## config.mk

```make
export PLATFORM = asap7
export DESIGN_NAME = morse_symbol_sequencer
export DESIGN_NICKNAME = d
export VERILOG_FILES = /design/src/rtl/morse_pkg.sv /design/src/rtl/morse_sym_fifo.sv /design/src/rtl/morse_symbol_sequencer.sv
export SDC_FILE = /design/constraint.sdc
export NUM_CORES = 1
export LEC_CHECK = 0
export BUFFER_PORTS_ARGS = -buffer_cell BUFx2_ASAP7_75t_R
export CAP_MARGIN = 20
export CORE_MARGIN = 3
export CORE_UTILIZATION = 55
export CORNER = WC
export DETAILED_ROUTE_END_ITERATION = 8
export PLACE_DENSITY = 0.84
export SYNTH_ARGS = -nofsm -noshare
export SYNTH_HDL_FRONTEND = slang
export SYNTH_SLANG_ARGS = --single-unit
```

## constraint.sdc

```tcl
# times in ps, capacitances in fF
create_clock -name mid_clk -period 960 [get_ports mid_clk]
set_input_delay 96 -clock mid_clk [delete_from_list [all_inputs] [get_ports mid_clk]]
set_output_delay 96 -clock mid_clk [all_outputs]
set_load 2 [all_outputs]
```

## src/rtl/morse_pkg.sv

```systemverilog
// Shared definitions for the Morse symbol sequencer.
//   sym_code_t  : 2-bit symbol encoding presented on sym_code
//   fsm_state_t : keying FSM state encoding
//   UNIT_W      : width of the dot-unit length input
//   THRESH_W    : width needed to hold 5 * (2^UNIT_W - 1)
package morse_pkg;

  typedef enum logic [1:0] {
    SYM_DOT      = 2'b00,
    SYM_DASH     = 2'b01,
    SYM_CHAR_END = 2'b10,
    SYM_WORD_END = 2'b11
  } sym_code_t;

  typedef enum logic [1:0] {
    ST_IDLE     = 2'b00,
    ST_MARK     = 2'b01,
    ST_SPACE    = 2'b10,
    ST_CHAR_GAP = 2'b11
  } fsm_state_t;

  localparam int UNIT_W   = 8;
  localparam int THRESH_W = UNIT_W + 3;

endpackage

```

## src/rtl/morse_sym_fifo.sv

```systemverilog
// Synchronous symbol FIFO with count-based full/empty.
//   mid_clk, rst        : clock, synchronous active-high reset
//   push, push_code     : write request and symbol
//   pop_ready           : consumer accepts head when head_valid
//   head_valid          : FIFO not empty
//   head_code           : symbol at the head (00 when empty)
//   drop                : pulse, a push was discarded (full, no pop)
module morse_sym_fifo
  import morse_pkg::*;
#(
  parameter int DEPTH = 4
) (
  input  logic       mid_clk,
  input  logic       rst,
  input  logic       push,
  input  logic [1:0] push_code,
  input  logic       pop_ready,
  output logic       head_valid,
  output logic [1:0] head_code,
  output logic       drop
);

  localparam int PTR_W = (DEPTH > 1) ? $clog2(DEPTH) : 1;
  localparam logic [PTR_W:0] FULL_CNT = (PTR_W + 1)'(DEPTH);

  logic [1:0]       mem_reg [DEPTH];
  logic [PTR_W-1:0] wr_ptr_reg;
  logic [PTR_W-1:0] rd_ptr_reg;
  logic [PTR_W:0]   count_reg;
  logic             empty;
  logic             full;
  logic             pop;
  logic             wr_en;
  logic [DEPTH-1:0] slot_we;

  assign empty = (count_reg == '0);
  assign full  = (count_reg == FULL_CNT);
  assign pop   = ~empty & pop_ready;
  // When full, a simultaneous pop frees the slot the push lands in.
  assign wr_en = push & (~full | pop);
  assign drop  = push & full & ~pop;

  genvar gi;
  generate
    for (gi = 0; gi < DEPTH; gi++) begin : g_slot_we
      assign slot_we[gi] = wr_en && (wr_ptr_reg == PTR_W'(gi));
    end
  endgenerate

  always_ff @(posedge mid_clk) begin
    for (int i = 0; i < DEPTH; i++) begin
      if (slot_we[i]) mem_reg[i] <= push_code;
    end
  end

  always_ff @(posedge mid_clk) begin
    if (rst) begin
      wr_ptr_reg <= '0;
      rd_ptr_reg <= '0;
      count_reg  <= '0;
    end else begin
      if (wr_en) wr_ptr_reg <= wr_ptr_reg + PTR_W'(1);
      if (pop)   rd_ptr_reg <= rd_ptr_reg + PTR_W'(1);
      case ({wr_en, pop})
        2'b10:   count_reg <= count_reg + (PTR_W + 1)'(1);
        2'b01:   count_reg <= count_reg - (PTR_W + 1)'(1);
        default: count_reg <= count_reg;
      endcase
    end
  end

  assign head_valid = ~empty;
  // Storage is not reset, so mask the head while empty.
  assign head_code  = empty ? 2'b00 : mem_reg[rd_ptr_reg];

endmodule

```

## src/rtl/morse_symbol_sequencer.sv

```systemverilog
// Turns a raw Morse key into a queue of dot/dash/char_end/word_end symbols.
//   mid_clk, rst   : clock, synchronous active-high reset
//   key_in         : raw asynchronous key (1 = pressed)
//   enable         : 0 freezes FSM and duration counter
//   unit_len       : dot unit in cycles (0 treated as 1)
//   sym_valid/sym_ready/sym_code : symbol queue head handshake
//   overflow       : sticky, a symbol was dropped on a full queue
//   busy           : FSM not in IDLE
module morse_symbol_sequencer
  import morse_pkg::*;
#(
  parameter int DEB_CYC    = 3,
  parameter int FIFO_DEPTH = 4,
  parameter int CNT_W      = 12
) (
  input  logic              mid_clk,
  input  logic              rst,
  input  logic              key_in,
  input  logic              enable,
  input  logic [UNIT_W-1:0] unit_len,
  output logic              sym_valid,
  input  logic              sym_ready,
  output logic [1:0]        sym_code,
  output logic              overflow,
  output logic              busy
);

  localparam int DEB_W = $clog2(DEB_CYC + 1);
  localparam logic [DEB_W-1:0] DEB_LAST = DEB_W'(DEB_CYC - 1);
  localparam int CMP_W = (CNT_W > THRESH_W) ? CNT_W : THRESH_W;

  logic             sync1_reg, sync2_reg;
  logic             key_db_reg, key_last_reg;
  logic [DEB_W-1:0] deb_cnt_reg;
  logic [CNT_W-1:0] cnt_reg;
  fsm_state_t       state_reg, state_next;
  logic             overflow_reg;
  logic             key_rise, key_fall;
  logic             push;
  logic [1:0]       push_code;
  logic             drop;

  // Synchronizer and debouncer: key_db follows only after DEB_CYC
  // consecutive synchronized samples disagree with it.
  always_ff @(posedge mid_clk) begin
    if (rst) begin
      sync1_reg   <= 1'b0;
      sync2_reg   <= 1'b0;
      key_db_reg  <= 1'b0;
      deb_cnt_reg <= '0;
    end else begin
      sync1_reg <= key_in;
      sync2_reg <= sync1_reg;
      if (sync2_reg == key_db_reg) begin
        deb_cnt_reg <= '0;
      end else if (deb_cnt_reg == DEB_LAST) begin
        key_db_reg  <= sync2_reg;
        deb_cnt_reg <= '0;
      end else begin
        deb_cnt_reg <= deb_cnt_reg + DEB_W'(1);
      end
    end
  end

  // Edge reference only advances while enabled, so an edge that happens
  // during a freeze is still seen once enable returns.
  assign key_rise = key_db_reg & ~key_last_reg;
  assign key_fall = ~key_db_reg & key_last_reg;

  always_ff @(posedge mid_clk) begin
    if (rst) begin
      key_last_reg <= 1'b0;
      cnt_reg      <= '0;
    end else if (enable) begin
      key_last_reg <= key_db_reg;
      if (key_rise || key_fall)  cnt_reg <= '0;
      else if (cnt_reg != '1)    cnt_reg <= cnt_reg + CNT_W'(1);
    end
  end

  // Thresholds are recomputed every cycle from the live unit_len.
  logic [THRESH_W-1:0] unit_eff, t2, t5;
  logic [CMP_W-1:0]    cnt_ext, t2_ext, t5_ext;

  assign unit_eff = (unit_len == '0) ? THRESH_W'(1) : THRESH_W'(unit_len);
  assign t2       = unit_eff << 1;
  assign t5       = (unit_eff << 2) + unit_eff;
  assign cnt_ext  = CMP_W'(cnt_reg);
  assign t2_ext   = CMP_W'(t2);
  assign t5_ext   = CMP_W'(t5);

  always_ff @(posedge mid_clk) begin
    if (rst) state_reg <= ST_IDLE;
    else     state_reg <= state_next;
  end

  // Each gap threshold fires on the state exit, hence once per gap.
  always_comb begin
    state_next = state_reg;
    push       = 1'b0;
    push_code  = SYM_DOT;
    if (enable) begin
      case (state_reg)
        ST_IDLE: begin
          if (key_rise) state_next = ST_MARK;
        end
        ST_MARK: begin
          if (key_fall) begin
            push       = 1'b1;
            push_code  = (cnt_ext < t2_ext) ? SYM_DOT : SYM_DASH;
            state_next = ST_SPACE;
          end
        end
        ST_SPACE: begin
          if (key_rise) begin
            state_next = ST_MARK;
          end else if (cnt_ext >= t2_ext) begin
            push       = 1'b1;
            push_code  = SYM_CHAR_END;
            state_next = ST_CHAR_GAP;
          end
        end
        ST_CHAR_GAP: begin
          if (key_rise) begin
            state_next = ST_MARK;
          end else if (cnt_ext >= t5_ext) begin
            push       = 1'b1;
            push_code  = SYM_WORD_END;
            state_next = ST_IDLE;
          end
        end
        default: state_next = ST_IDLE;
      endcase
    end
  end

  morse_sym_fifo #(
    .DEPTH(FIFO_DEPTH)
  ) u_fifo (
    .mid_clk   (mid_clk),
    .rst       (rst),
    .push      (push),
    .push_code (push_code),
    .pop_ready (sym_ready),
    .head_valid(sym_valid),
    .head_code (sym_code),
    .drop      (drop)
  );

  always_ff @(posedge mid_clk) begin
    if (rst)       overflow_reg <= 1'b0;
    else if (drop) overflow_reg <= 1'b1;
  end

  assign overflow = overflow_reg;
  assign busy     = (state_reg != ST_IDLE);

endmodule

```

== Word-level counts from Yosys, hierarchy flattened ==
Memory sizes are Yosys's and may differ from the RTL's. A register that Yosys moved wholly into a read port is not among the register bits.
Cells that the tools add are included.
Word-level totals
  word-level logic and storage cells: 116
  output and inout port bits: 5
  register bits: 28
  bits in writable memories: 8
  ROM bits: 0
  bits of input ports: 13
  memories: 1
  latch bits: 0
Operators by class
  $lt $le $gt $ge: 3
  reduce and logical (&&, ||, !) cells: 19
  equality and inequality tests: 16
  mux-type cells: 46
  bitwise logic cells: 13
  shift operators: 0
  divide/modulo/power cells: 0
  $mul: 0
  $add $sub $neg: 7
Memory list
  u_fifo.mem_reg: words 4, bits a word 2, read ports 1, clocked after memory_dff 1, wr ports 1, RTL line morse_sym_fifo.sv:26  | logic [1:0] mem_reg [DEPTH];
Operator list (number)
  two-way mux 2 bit: 20
  two-way mux 12 bit: 2
  two-way mux 1 bit: 19
  adder 12 x 1 -> 12 bit, second input constant: 1
  equality test 2 bit, second input constant: 6
  >= comparator 12 x 11 -> 1 bit: 1
  >= comparator 12 x 9 -> 1 bit: 1
  less-than comparator 12 x 9 -> 1 bit: 1
  != test 12 bit, second input constant: 1
  adder 10 x 8 -> 11 bit: 1
  logical NOT 8 bit: 1
  two-way mux 8 bit: 1
  case mux 2 bit (4 select lines): 1
  adder 2 x 1 -> 2 bit, second input constant: 3
  bitwise AND 1 bit: 6
  equality test 2 x 1 -> 1 bit, second input constant: 3
  != test 3 bit, second input constant: 2
  inverter 1 bit: 6
  case mux 2 bit (3 select lines): 1
  case mux 3 bit (2 select lines): 1
  nonzero test 2 bit: 3
  OR reduction 2 bit: 3
  AND reduction 5 bit: 1
  logical AND 1 bit: 4
  other kinds (12): 15

== Logic depth before layout (Yosys ltp) ==
Gate-level depths: netlist of the first run.
  depth after elaboration: 16
  mapped depth: 17
  depth with buffers taken out: 12

== Hierarchy ==
From an unflattened synthesis of the first run, not the netlist that was laid out.
Second synthesis, totals
  cells, all modules: 367
  area, all modules: 43.944 µm²
Modules (own cells, without submodules)
  morse_symbol_sequencer: area an instance 30.778 µm², cells an instance 259, times used 1, seq. area each 6.124 µm²
  morse_sym_fifo: area an instance 13.166 µm², cells an instance 108, times used 1, seq. area each 4.957 µm²

== Worst setup path after synthesis of the first run ==
OpenSTA, ideal clock, no wires.
  path kind: input to register
  start point: input unit_len[2]
  end point: memory u_fifo.mem_reg[3][0]
  arrival time: 744.6 ps
  path buffers: 5
  stages: 17
  setup slack: 187.2 ps
  setup time: 28.2 ps
  required time: 931.8 ps
  path through: BUFx6f -> BUFx2 -> NAND2x1 -> FAx1 -> XNOR2x2 -> XNOR2x2 -> XNOR2x2 -> AO21x1 -> OA31x2 -> OA22x2 -> OA21x2 -> BUFx6f -> AO21x1 -> BUFx6f -> BUFx12f -> NOR2x1 -> OA21x2
Between the ends
  word-level cells in the longest chain between the ends: 16
  elaborated cells on any way between the ends: 43
  classes of those cells: add/sub (1); order compare (3); mux (30); bitwise (1); reduce/logical (8)
RTL lines
  from (decl): RTL line morse_symbol_sequencer.sv:20  | input logic [UNIT_W-1:0] unit_len,
  logical NOT 8 bit: RTL line morse_symbol_sequencer.sv:85  | assign unit_eff = (unit_len == '0) ? THRESH_W'(1) : THRESH_W'(unit_len);
  two-way mux 8 bit (*): RTL line morse_symbol_sequencer.sv:85
  adder 10 x 8 -> 11 bit: RTL line morse_symbol_sequencer.sv:87  | assign t5 = (unit_eff << 2) + unit_eff;
  >= comparator 12 x 11 -> 1 bit: RTL line morse_symbol_sequencer.sv:126  | end else if (cnt_ext >= t5_ext) begin
  two-way mux 1 bit: RTL line morse_symbol_sequencer.sv:126
  two-way mux 1 bit: RTL line morse_symbol_sequencer.sv:124  | if (key_rise) begin
  case mux 1 bit (3 select lines): RTL line morse_symbol_sequencer.sv:103  | case (state_reg)
  two-way mux 1 bit: RTL line morse_symbol_sequencer.sv:102  | if (enable) begin
  bitwise AND 1 bit: RTL line morse_sym_fifo.sv:40  | assign wr_en = push & (~full | pop);
  logical AND 1 bit: RTL line morse_sym_fifo.sv:46  | assign slot_we[gi] = wr_en && (wr_ptr_reg == PTR_W'(gi));
  two-way mux 1 bit: RTL line morse_sym_fifo.sv:52  | if (slot_we[i]) mem_reg[i] <= push_code;
  two-way mux 1 bit (not written as such): RTL line morse_sym_fifo.sv:52
  OR reduction 2 bit (no source line)
  two-way mux 2 bit (no source line) / two-way mux 1 bit (equally long branches) (3 in series)
  to (decl): RTL line morse_sym_fifo.sv:26
Mark *: on every way between the ends. The rest lies on a longest branch, timed or not.

== Worst setup path after layout of the first run ==
  start point: input unit_len[3]
  end point: memory u_fifo.mem_reg[0][1]
Same word-level chain as after synthesis.

==> results of run 1 <==
-- logic make-up (layout without fill, tap and decap cells) --
kind of cell    after synthesis  after routing  share of synthesized area [%]
fa+ha+maj                     7              7                           2.30
compound gates              125            125                           33.0
xor+xnor                      8              8                           3.02
flops                        38             38                           25.8
buf+inv                      67             63                           10.7
simple gates                114            114                           25.2
-- final cells by class --
cell class              instances  share of cell area (%)
multi-input cells             254                    61.8
flip-flops and latches         38                    25.0
well taps                      62                    4.09
inverters                      38                    3.76
repair buffers                 17                    2.80
clock buffers                   8                    2.54
-- routing by layer --
metal  share of wire [%]  global-route usage, %  wire length, um
M2                    39                   8.71              284
M3                    49                   7.63              356
M4                   6.9                   1.12               50
M5                   4.3                   1.38               31
M6                     0                      0                0
M7                     0                      0                0
-- power breakdown --
part	internal, mW	switching, mW
sequential	0.0405	0.00228
combinational	0.0140	0.0133
clock	0.0172	0.0126
total	0.0717	0.0281
-- through the flow --
stage,instance area [um2],setup slack (ps),hold WS [ps],utilization [%]
after detailed placement,43.1,105,73.5,58.5
after CTS,44.2,194,33.2,60.0
final,44.2,187,36.6,60.0
after global routing,44.2,167,29.0,60.0
after floorplan,43.0,187,71.3,-
after global placement,43.1,116,72.7,58.5
-- placed cells by master, fill, tap and decap left out --
master / count
INVx1: 38
DFFHQNx1: 38
AO21x1: 33
NAND2x1: 28
OR3x1: 24
OAI21x1: 22
BUFx2: 22
OA211x2: 19
OA21x2: 19
OR2x2: 14
AOI21x1: 14
AND2x2: 10
OR4x1: 10
AND3x1: 8
MAJx2: 6
XNOR2x2: 6
AND4x1: 5
NOR2x1: 5
AOI211x1: 4
AO221x1: 4
NOR3x1: 3
AO22x1: 3
OA22x2: 3
OR2x4: 3
AO211x2: 2
OA31x2: 1
XNOR2x1: 1
OR5x1: 1
AND5x2: 1
OR4x2: 1
XOR2x2: 1
AO221x2: 1
NAND3x1: 1
FAx1: 1
BUFx4f: 1
BUFx10: 1
BUFx24: 1
-- final timing paths --
check / start / depth (start not counted) / endpoint
max: unit_len[3] / 13 / u_fifo.mem_reg[0][1]
min: key_in / 2 / sync1_reg
max reg2reg: cnt_ext[7] / 10 / u_fifo.mem_reg[0][1]
min reg2reg: sync1_reg / 1 / sync2_reg
-- critical path: stages --
cell     delay [ps]
BUFx2            51
INVx1            48
FAx1             72
XNOR2x2          58
XNOR2x2          56
XNOR2x2          44
AO21x1           26
OA31x2           38
OA22x2           39
OA21x2           53
AO21x1          124
OR2x4            89
OA21x2           33
==> flow_summary.json, run 1 <==
{
  "status": "finished, final reports clean",
  "fillers": 391,
  "achievable-frequency_ghz": 1.29,
  "drtAntennaViolNets": 0,
  "clkSlewWorstSetupHoldPaths_ps": 55,
  "cp-end-kind": "flip-flop",
  "cp_data_required_time_ps": 1019,
  "drt-vias-per-instance": 7.34,
  "place.detailed.instances": 409,
  "ioPinCount": 18,
  "ys_top_cells_by_area": "DFFHQNx1 (26%), AO21x1 (6.7%), OAI21x1 (6.0%), NAND2x1 (5.7%), OA211x2 (5.2%)",
  "ys_seq_elements": 38,
  "power_density_nw_per_um2": 2270,
  "tritoncts_clock_tree": "built",
  "die_height_um": 14.8,
  "timing.reg2reg.setup_slack_ps": 268,
  "period_needed_ps": 773,
  "ctsHoldBuffers": 0,
  "count_of_cell_types_in_the_netlist": 40,
  "fp.dieArea_um2": 220,
  "grt_pass1_vias": 2783,
  "vdd_ir_drop_max_uv": 754,
  "final_max_slew_viol_count": 0,
  "synth_cells": 359,
  "wirelength_um": 722,
  "cap_violations": 0,
  "cp_max_fo": 17,
  "multi_input_area_um2": 27.3,
  "area_of_the_core_region_um2": 73.7,
  "yosys_most_used_dff": "DFFHQNx1",
  "rows": 31,
  "timing.final.setup_violations": 0,
  "clockBufferDepth": 2,
  "post-route-drc-count": 0,
  "drt_first_iter_violations": 75,
  "critPathKind": "in -> reg",
  "drive_gt1_share_pct": 31.5,
  "report.power.total_mw": 0.100,
  "portBuffers": 17,
  "grt_max_degree": 18,
  "post_synth_most_frequent_cells": "DFFHQNx1 (38), INVx1 (38), AO21x1 (33)",
  "die_w_um": 14.8,
  "globalRouteTotalUtil_pct": 3.90,
  "layout.area.seq_um2": 11.1,
  "cts_inserted_buffers": 5,
  "synth.avg_cell_area_um2": 0.120,
  "overflow": 0,
  "area_growth_pct": 2.81,
  "cts-resized-gates": 0,
  "route.vias.total": 3062,
  "synthesis.nets": 373,
  "fin_nets": 368,
  "buffers_inserted_during_post_cts_setup_optimization": 0,
  "power_leakage_nw": 537,
  "place.gp.congestion": 0.542,
  "tightestPinTransition_ps": 223,
  "num_antenna_cells": 0,
  "synth-seq-area-share_pct": 25.8,
  "detail_route.wl_per_cell_um": 1.73,
  "finClkSkew_ps": 8.12,
  "worst_ep_arrival_time_ps": 831,
  "hpwlAfterDp_um": 558,
  "timing.final.crit_share_pct": 80.5,
  "synthDominantCellAreaShare_pct": 25.8,
  "syn_area_um2": 43.0,
  "global_route_wire_length_before_repair_mm": 1.22,
  "clock_tree.htree_level_count": 2,
  "hold_viol": 0,
  "grt_setup_unrepaired": "no",
  "slew-limit-headroom_pct": 30.2,
  "drt_pre_antenna_iters": 3,
  "cp-start-kind": "primary input",
  "holdCritPathClass": "in -> reg",
  "ys_warn_count": 1,
  "synth_largest_area_cell": "DFFHQNx1",
  "clk_latency_ps": 80,
  "tritoncts_num_sinks": 38,
  "final.setup.tns_ps": 0,
  "clock-root-buffer": "BUFx2",
  "largest_register_ff_count": 12,
  "initial_core_util_pct": 58.4,
  "final-instance-count-excl-fill": 417,
  "asyncSetResetFlopFracSynth_pct": 0
}
Note: power is estimated with default switching activity, not from simulation.
==> run 2: changes to the inputs <==
ABC_AREA = 1   (was default)
clock period = 720 ps   (was 960 ps; I/O delays follow)
==> run 2 against run 1 <==
Cell count increased by 17%; largest cell class unchanged; design area increased by 9.8%; power increased by 53%; die area increased by 4.1%; wire length unchanged; synthesized cell count increased by 14%; highest routed layer unchanged; global-route usage increased by 0.053 points; combinational power increased by 120%.
==> flow_summary.json, run 2 <==
{
  "tritoncts_num_sinks": 38,
  "buffers_inserted_during_post_cts_setup_optimization": 0,
  "hold_viol": 0,
  "overflow": 0,
  "period_needed_ps": 649,
  "clock_tree.htree_level_count": 2,
  "largest_register_ff_count": 12,
  "final_common_cell": "INVx1",
  "post_synth_and_or_nand_nor_area_fraction_pct": 32.0,
  "status": "finished, final reports clean",
  "dpl_worst_slack_ps": 33.7,
  "die_w_um": 15.1,
  "timing.final.setup_violations": 0,
  "cap_violations": 0,
  "hold-worst-slack_ps": 16.0,
  "layout.cells.most_common_list": "INVx1 (70), NOR2x1 (39), DFFHQNx1 (38)",
  "synth_adder_area_share_pct": 1.30,
  "globalRouteTotalUtil_pct": 3.96,
  "synth_cells": 410,
  "fillers": 435,
  "final-instance-count-excl-fill": 488,
  "worst_ep_arrival_time_ps": 715,
  "global_route_wire_length_before_repair_mm": 1.27,
  "critical_path.slowest_cell": "DFFHQNx1",
  "cp_max_fo": 7,
  "drive_gt1_share_pct": 25.5,
  "tritoncts_clock_tree": "built",
  "area_growth_pct": 5.55,
  "clock-root-buffer": "BUFx2",
  "rows": 32,
  "clockBufferDepth": 2,
  "crit_chain": "INVx2 > AND3x1 > AND3x1 > AND3x1 > AND3x1 > NAND2x1 > OA21x2 > AO21x1 > INVx1 > OA21x2 > OA21x2",
  "holdCritPathClass": "in -> reg",
  "synth.avg_cell_area_um2": 0.112,
  "achievable-frequency_ghz": 1.54,
  "fp.dieArea_um2": 229,
  "drt_first_iter_violations": 47,
  "power_leakage_nw": 583,
  "synthDominantCellAreaShare_pct": 24.1,
  "cts-resized-gates": 0,
  "grt_setup_unrepaired": "no",
  "synth_comb_area_leader": "simple AND/OR/NAND/NOR gates",
  "report.power.total_mw": 0.154,
  "asyncSetResetFlopFracSynth_pct": 0,
  "ys_top_cells_by_area": "DFFHQNx1 (24%), AOI21x1 (8.6%), NOR2x1 (7.4%), NAND2x1 (6.8%), INVx1 (6.7%)",
  "tightestPinTransition_ps": 167,
  "finClkSkew_ps": 7.47,
  "grt_pass1_vias": 2936,
  "layout.area.seq_um2": 11.1,
  "synth-compound-area-share_pct": 27.4,
  "ctsHoldBuffers": 0,
  "critPathKind": "reg -> reg",
  "ioPinCount": 18,
  "synth_largest_area_cell": "DFFHQNx1",
  "area_of_the_core_region_um2": 78.4,
  "m3_wl_post_dr_um": 357,
  "ys_seq_elements": 38,
  "yosys_most_used_dff": "DFFHQNx1",
  "ys_warn_count": 1,
  "cp_common_cell": "AND3x1",
  "syn_area_um2": 46.0,
  "yosys.cell_count.top_type": "INVx1",
  "place.gp.congestion": 0.536,
  "synth-seq-area-share_pct": 24.1,
  "timing.final.crit_share_pct": 90.2,
  "num_antenna_cells": 0,
  "initial_core_util_pct": 58.7,
  "drtAntennaViolNets": 0,
  "route.vias.total": 3082,
  "drt_pre_antenna_iters": 4,
  "drt-vias-per-instance": 6.32,
  "multi_input_area_um2": 30.0,
  "hpwlAfterDp_um": 619,
  "slew-limit-headroom_pct": 47.9,
  "die_height_um": 15.1,
  "synthesis.nets": 424,
  "cts_inserted_buffers": 5,
  "post_synth_xor_area_fraction_pct": 4.59,
  "count_of_cell_types_in_the_netlist": 34,
  "post_synth_most_frequent_cells": "INVx1 (70), NOR2x1 (39), DFFHQNx1 (38)",
  "clkSlewWorstSetupHoldPaths_ps": 54,
  "cp-start-kind": "flip-flop",
  "power_density_nw_per_um2": 3170,
  "fin_nets": 437,
  "portBuffers": 17,
  "final.setup.tns_ps": 0,
  "cpPeakStageDelay_ps": 125,
  "worst_slack_ps": 70.7,
  "cp_data_required_time_ps": 785,
  "vdd_ir_drop_max_uv": 1070,
  "grt_max_degree": 15,
  "cp-end-kind": "flip-flop",
  "clk_latency_ps": 79,
  "final_max_slew_viol_count": 0,
  "post-route-drc-count": 0,
  "wirelength_um": 722,
  "wl_m4_um": 48,
  "routedLengthm2_um": 293,
  "place.detailed.instances": 480,
  "detail_route.wl_per_cell_um": 1.48
}
-- run 2: changes by cell type after synthesis, sizes merged, moves of 5 or more --
cell	previous run	this run
AOI21	14	34
AO221	5	0
OA211	19	4
AO21	33	28
INV	38	74
NOR2	5	46
OR4	11	1
XOR2	1	6
OR3	24	10
AND3	8	17
BUF	29	14
AND2	10	19
OR2	17	2
NAND2	28	44
-- run 2: kinds of logic (layout without fill, tap and decap cells) --
| logic type | after synthesis | count (layout) |
|---|---|---|
| AND/OR/NAND/NOR | 150 | 150 |
| XOR/XNOR | 13 | 13 |
| adder cells (fa/ha/maj) | 4 | 4 |
| buffers and inverters | 88 | 102 |
| flip-flops | 38 | 38 |
| AO/OA/AOI/OAI | 117 | 117 |
-- run 2: final timing paths --
path                   start          to  slack, ps  cells after the start
setup reg to reg  cnt_ext[2]  cnt_ext[3]         71                     11
hold / removal        key_in   sync1_reg         16                      2
setup / recovery  cnt_ext[2]  cnt_ext[3]         71                     11
hold reg to reg    sync1_reg   sync2_reg         73                      1
-- run 2: final cells by class --
| cell class | instances | area share (%) |
|---|---|---|
| Multi-Input combinational cell | 284 | 61.8 |
| Clock buffer | 7 | 1.59 |
| Sequential cell | 38 | 22.8 |
| Inverter | 74 | 6.78 |
| Tap cell | 64 | 3.84 |
| Timing Repair Buffer | 20 | 3.00 |
| Clock inverter | 1 | 0.150 |
-- run 2: where the power goes --
| group | internal (mW) | total [mW] | switching (mW) |
|---|---|---|---|
| Combinational | 0.0265 | 0.0613 | 0.0343 |
| Clock | 0.0151 | 0.0312 | 0.0160 |
| Sequential | 0.0566 | 0.0613 | 0.00455 |
| Total | 0.0982 | 0.154 | 0.0549 |
-- run 2: per-stage QoR --
stage                     util [%]  cell area [um2]
after floorplan                  -             46.0
after global placement        60.9             47.7
after detailed placement      60.9             47.7
after CTS                     62.0             48.6
after global routing          62.0             48.6
final                         62.0             48.6
-- run 2: worst max-delay path: cells and delay by family (launching register included) --
family	cells	cell delay, ps
AOI/OAI and AO/OA	4	172
buffers and inverters	2	92
and+or+nand+nor	5	245
DFF	1	125
-- run 2: per-layer routing --
| metal | global-route usage [%] | share of wire, % | vias to the layer above |
|---|---|---|---|
| M1 | - | - | 1333 |
| M2 | 8.87 | 41 | 1639 |
| M3 | 7.99 | 49 | 92 |
| M4 | 1.30 | 6.6 | 18 |
| M5 | 0.885 | 3.2 | 0 |
| M6 | 0 | 0 | 0 |
| M7 | 0 | 0 | - |
==> run 3: changes to the inputs <==
CORE_ASPECT_RATIO = 1.2   (was default)
==> run 3 against run 2 <==
Clock power down 7.4%; design area rose by 0.45%; highest routed layer unchanged; utilization down 1.6 points; critical path depth unchanged; power decreased by 1.3%; maximum frequency grew 0.33%; sequential share of layout area fell by 0.10 points; via count grew 1.4%.
==> flow_summary.json, run 3 (synthesis results as in run 2) <==
{
  "clkPwrFrac_pct": 19.0,
  "tightestPinTransition_ps": 163,
  "fin_nets": 438,
  "timing.final.crit_share_pct": 89.9,
  "final_max_slew_viol_count": 0,
  "place.gp.congestion": 0.547,
  "power.share.sequential_pct": 40.3,
  "cp_data_required_time_ps": 785,
  "finClkSkew_ps": 7.42,
  "status": "finished, final reports clean",
  "final_common_cell": "INVx1",
  "crit_buf_inv": 1,
  "area_growth_pct": 6.02,
  "timing.critical_path.max_delay_family": "simple AND/OR/NAND/NOR gates",
  "route.vias.total": 3124,
  "grt_max_degree": 15,
  "rows": 36,
  "portBuffers": 17,
  "fin_area_um2": 48.8,
  "overflow": 0,
  "worst_ep_arrival_time_ps": 712,
  "timing.reg2reg.setup_slack_ps": 73,
  "tritoncts_num_sinks": 38,
  "period_needed_ps": 647,
  "cts-resized-gates": 0,
  "drt_first_iter_violations": 31,
  "total_switching_power_mw": 0.0549,
  "report.power.total_mw": 0.152,
  "pwr-share-comb_pct": 40.6,
  "layout.cells.most_common_list": "INVx1 (70), NOR2x1 (39), DFFHQNx1 (38)",
  "hold_viol": 0,
  "drive_gt1_share_pct": 25.6,
  "cpPeakStageDelay_ps": 114,
  "hpwlAfterDp_um": 640,
  "cp_common_cell": "AND3x1",
  "cp-end-kind": "flip-flop",
  "cp-start-kind": "flip-flop",
  "drtAntennaViolNets": 0,
  "wirelength_um": 736,
  "power_density_nw_per_um2": 3110,
  "global_route_wire_length_before_repair_mm": 1.30,
  "grt_setup_unrepaired": "no",
  "initial_core_util_pct": 56.9,
  "drt_pre_antenna_iters": 2,
  "fp.dieArea_um2": 230,
  "detail_route.wl_per_cell_um": 1.48,
  "ioPinCount": 18,
  "cap_violations": 0,
  "clk_latency_ps": 79,
  "power_leakage_nw": 582,
  "netSwitchingFraction_pct": 36.2,
  "achievable-frequency_ghz": 1.55,
  "critPathKind": "reg -> reg",
  "clock_tree.htree_level_count": 2,
  "critical_path.slowest_cell": "DFFHQNx1",
  "largest_register_ff_count": 12,
  "num_antenna_cells": 0,
  "area_of_the_core_region_um2": 80.8,
  "clock-root-buffer": "BUFx2",
  "place.detailed.instances": 489,
  "ctsHoldBuffers": 0,
  "cellInternalPower_mw": 0.0963,
  "post-route-drc-count": 0,
  "final-instance-count-excl-fill": 497,
  "cts_inserted_buffers": 5,
  "detailed_place.area_um2": 48.0,
  "slew-limit-headroom_pct": 49.2,
  "crit_chain": "NOR2x1 > AND3x1 > AND3x1 > AND3x1 > AND3x1 > NAND2x1 > OA21x2 > AO21x1 > INVx1 > OA21x2 > OA21x2",
  "final.setup.tns_ps": 0,
  "vdd_ir_drop_max_uv": 1040,
  "clockBufferDepth": 2,
  "holdCritPathClass": "in -> reg",
  "globalRouteTotalUtil_pct": 4.00,
  "grt_pass1_vias": 3092,
  "cp_max_fo": 7,
  "timing.final.setup_violations": 0,
  "clkSlewWorstSetupHoldPaths_ps": 54,
  "tritoncts_clock_tree": "built",
  "buffers_inserted_during_post_cts_setup_optimization": 0,
  "die_height_um": 16.0,
  "drt-vias-per-instance": 6.29,
  "hold-worst-slack_ps": 16.0,
  "die_w_um": 14.3
}
==> run 3: worst register-to-register path, delay by kind of cell, from the launching register on <==
kind / cells / stage delay [ps]
AO/OA/AOI/OAI: 4 / 174
buffers and inverters: 1 / 48
flip-flops: 1 / 114
AND/OR/NAND/NOR: 6 / 298
==> run 3: worst paths after layout <==
path	from	endpoint	cells past startpoint
setup / recovery	cnt_ext[1]	cnt_ext[4]	11
hold / removal	key_in	sync1_reg	2
setup reg to reg	cnt_ext[1]	cnt_ext[4]	11
hold reg to reg	sync1_reg	sync2_reg	1
==> run 3: cell type report <==
class / instances / area, um2
Fill cell: 419 / 32.0
Multi-Input combinational cell: 284 / 30.0
Sequential cell: 38 / 11.1
Inverter: 74 / 3.30
Tap cell: 72 / 2.10
Timing Repair Buffer: 21 / 1.53
Clock buffer: 8 / 0.758
==> run 3: power by group through the flow <==
stage	combinational (mW)	sequential [mW]	clock [mW]
final	0.0617	0.0612	0.0289
after detailed placement	0.0623	0.0634	0
after global routing	0.0653	0.0618	0.0307
after floorplan	0.0541	0.0629	0
after global placement	0.0610	0.0634	0
after CTS	0.0624	0.0612	0.0293
==> run 3: per-stage QoR <==
stage | setup slack, ps | util (%)
6_report | 72.9 | 60.4
4_1_cts | 72.2 | 60.4
5_1_grt | 48.3 | 60.4
3_5_place_dp | 34.4 | 59.4
3_3_place_gp | 51.0 | 59.4
2_1_floorplan | 90.6 | -
==> run 3: per-layer routing <==
metal | vias up | wire length, um | global-route usage, %
M1 | 1334 | - | -
M2 | 1705 | 269 | 7.71
M3 | 74 | 397 | 9.02
M4 | 11 | 47 | 1.08
M5 | 0 | 21 | 1.31
M6 | 0 | 0 | 0
M7 | - | 0 | 0
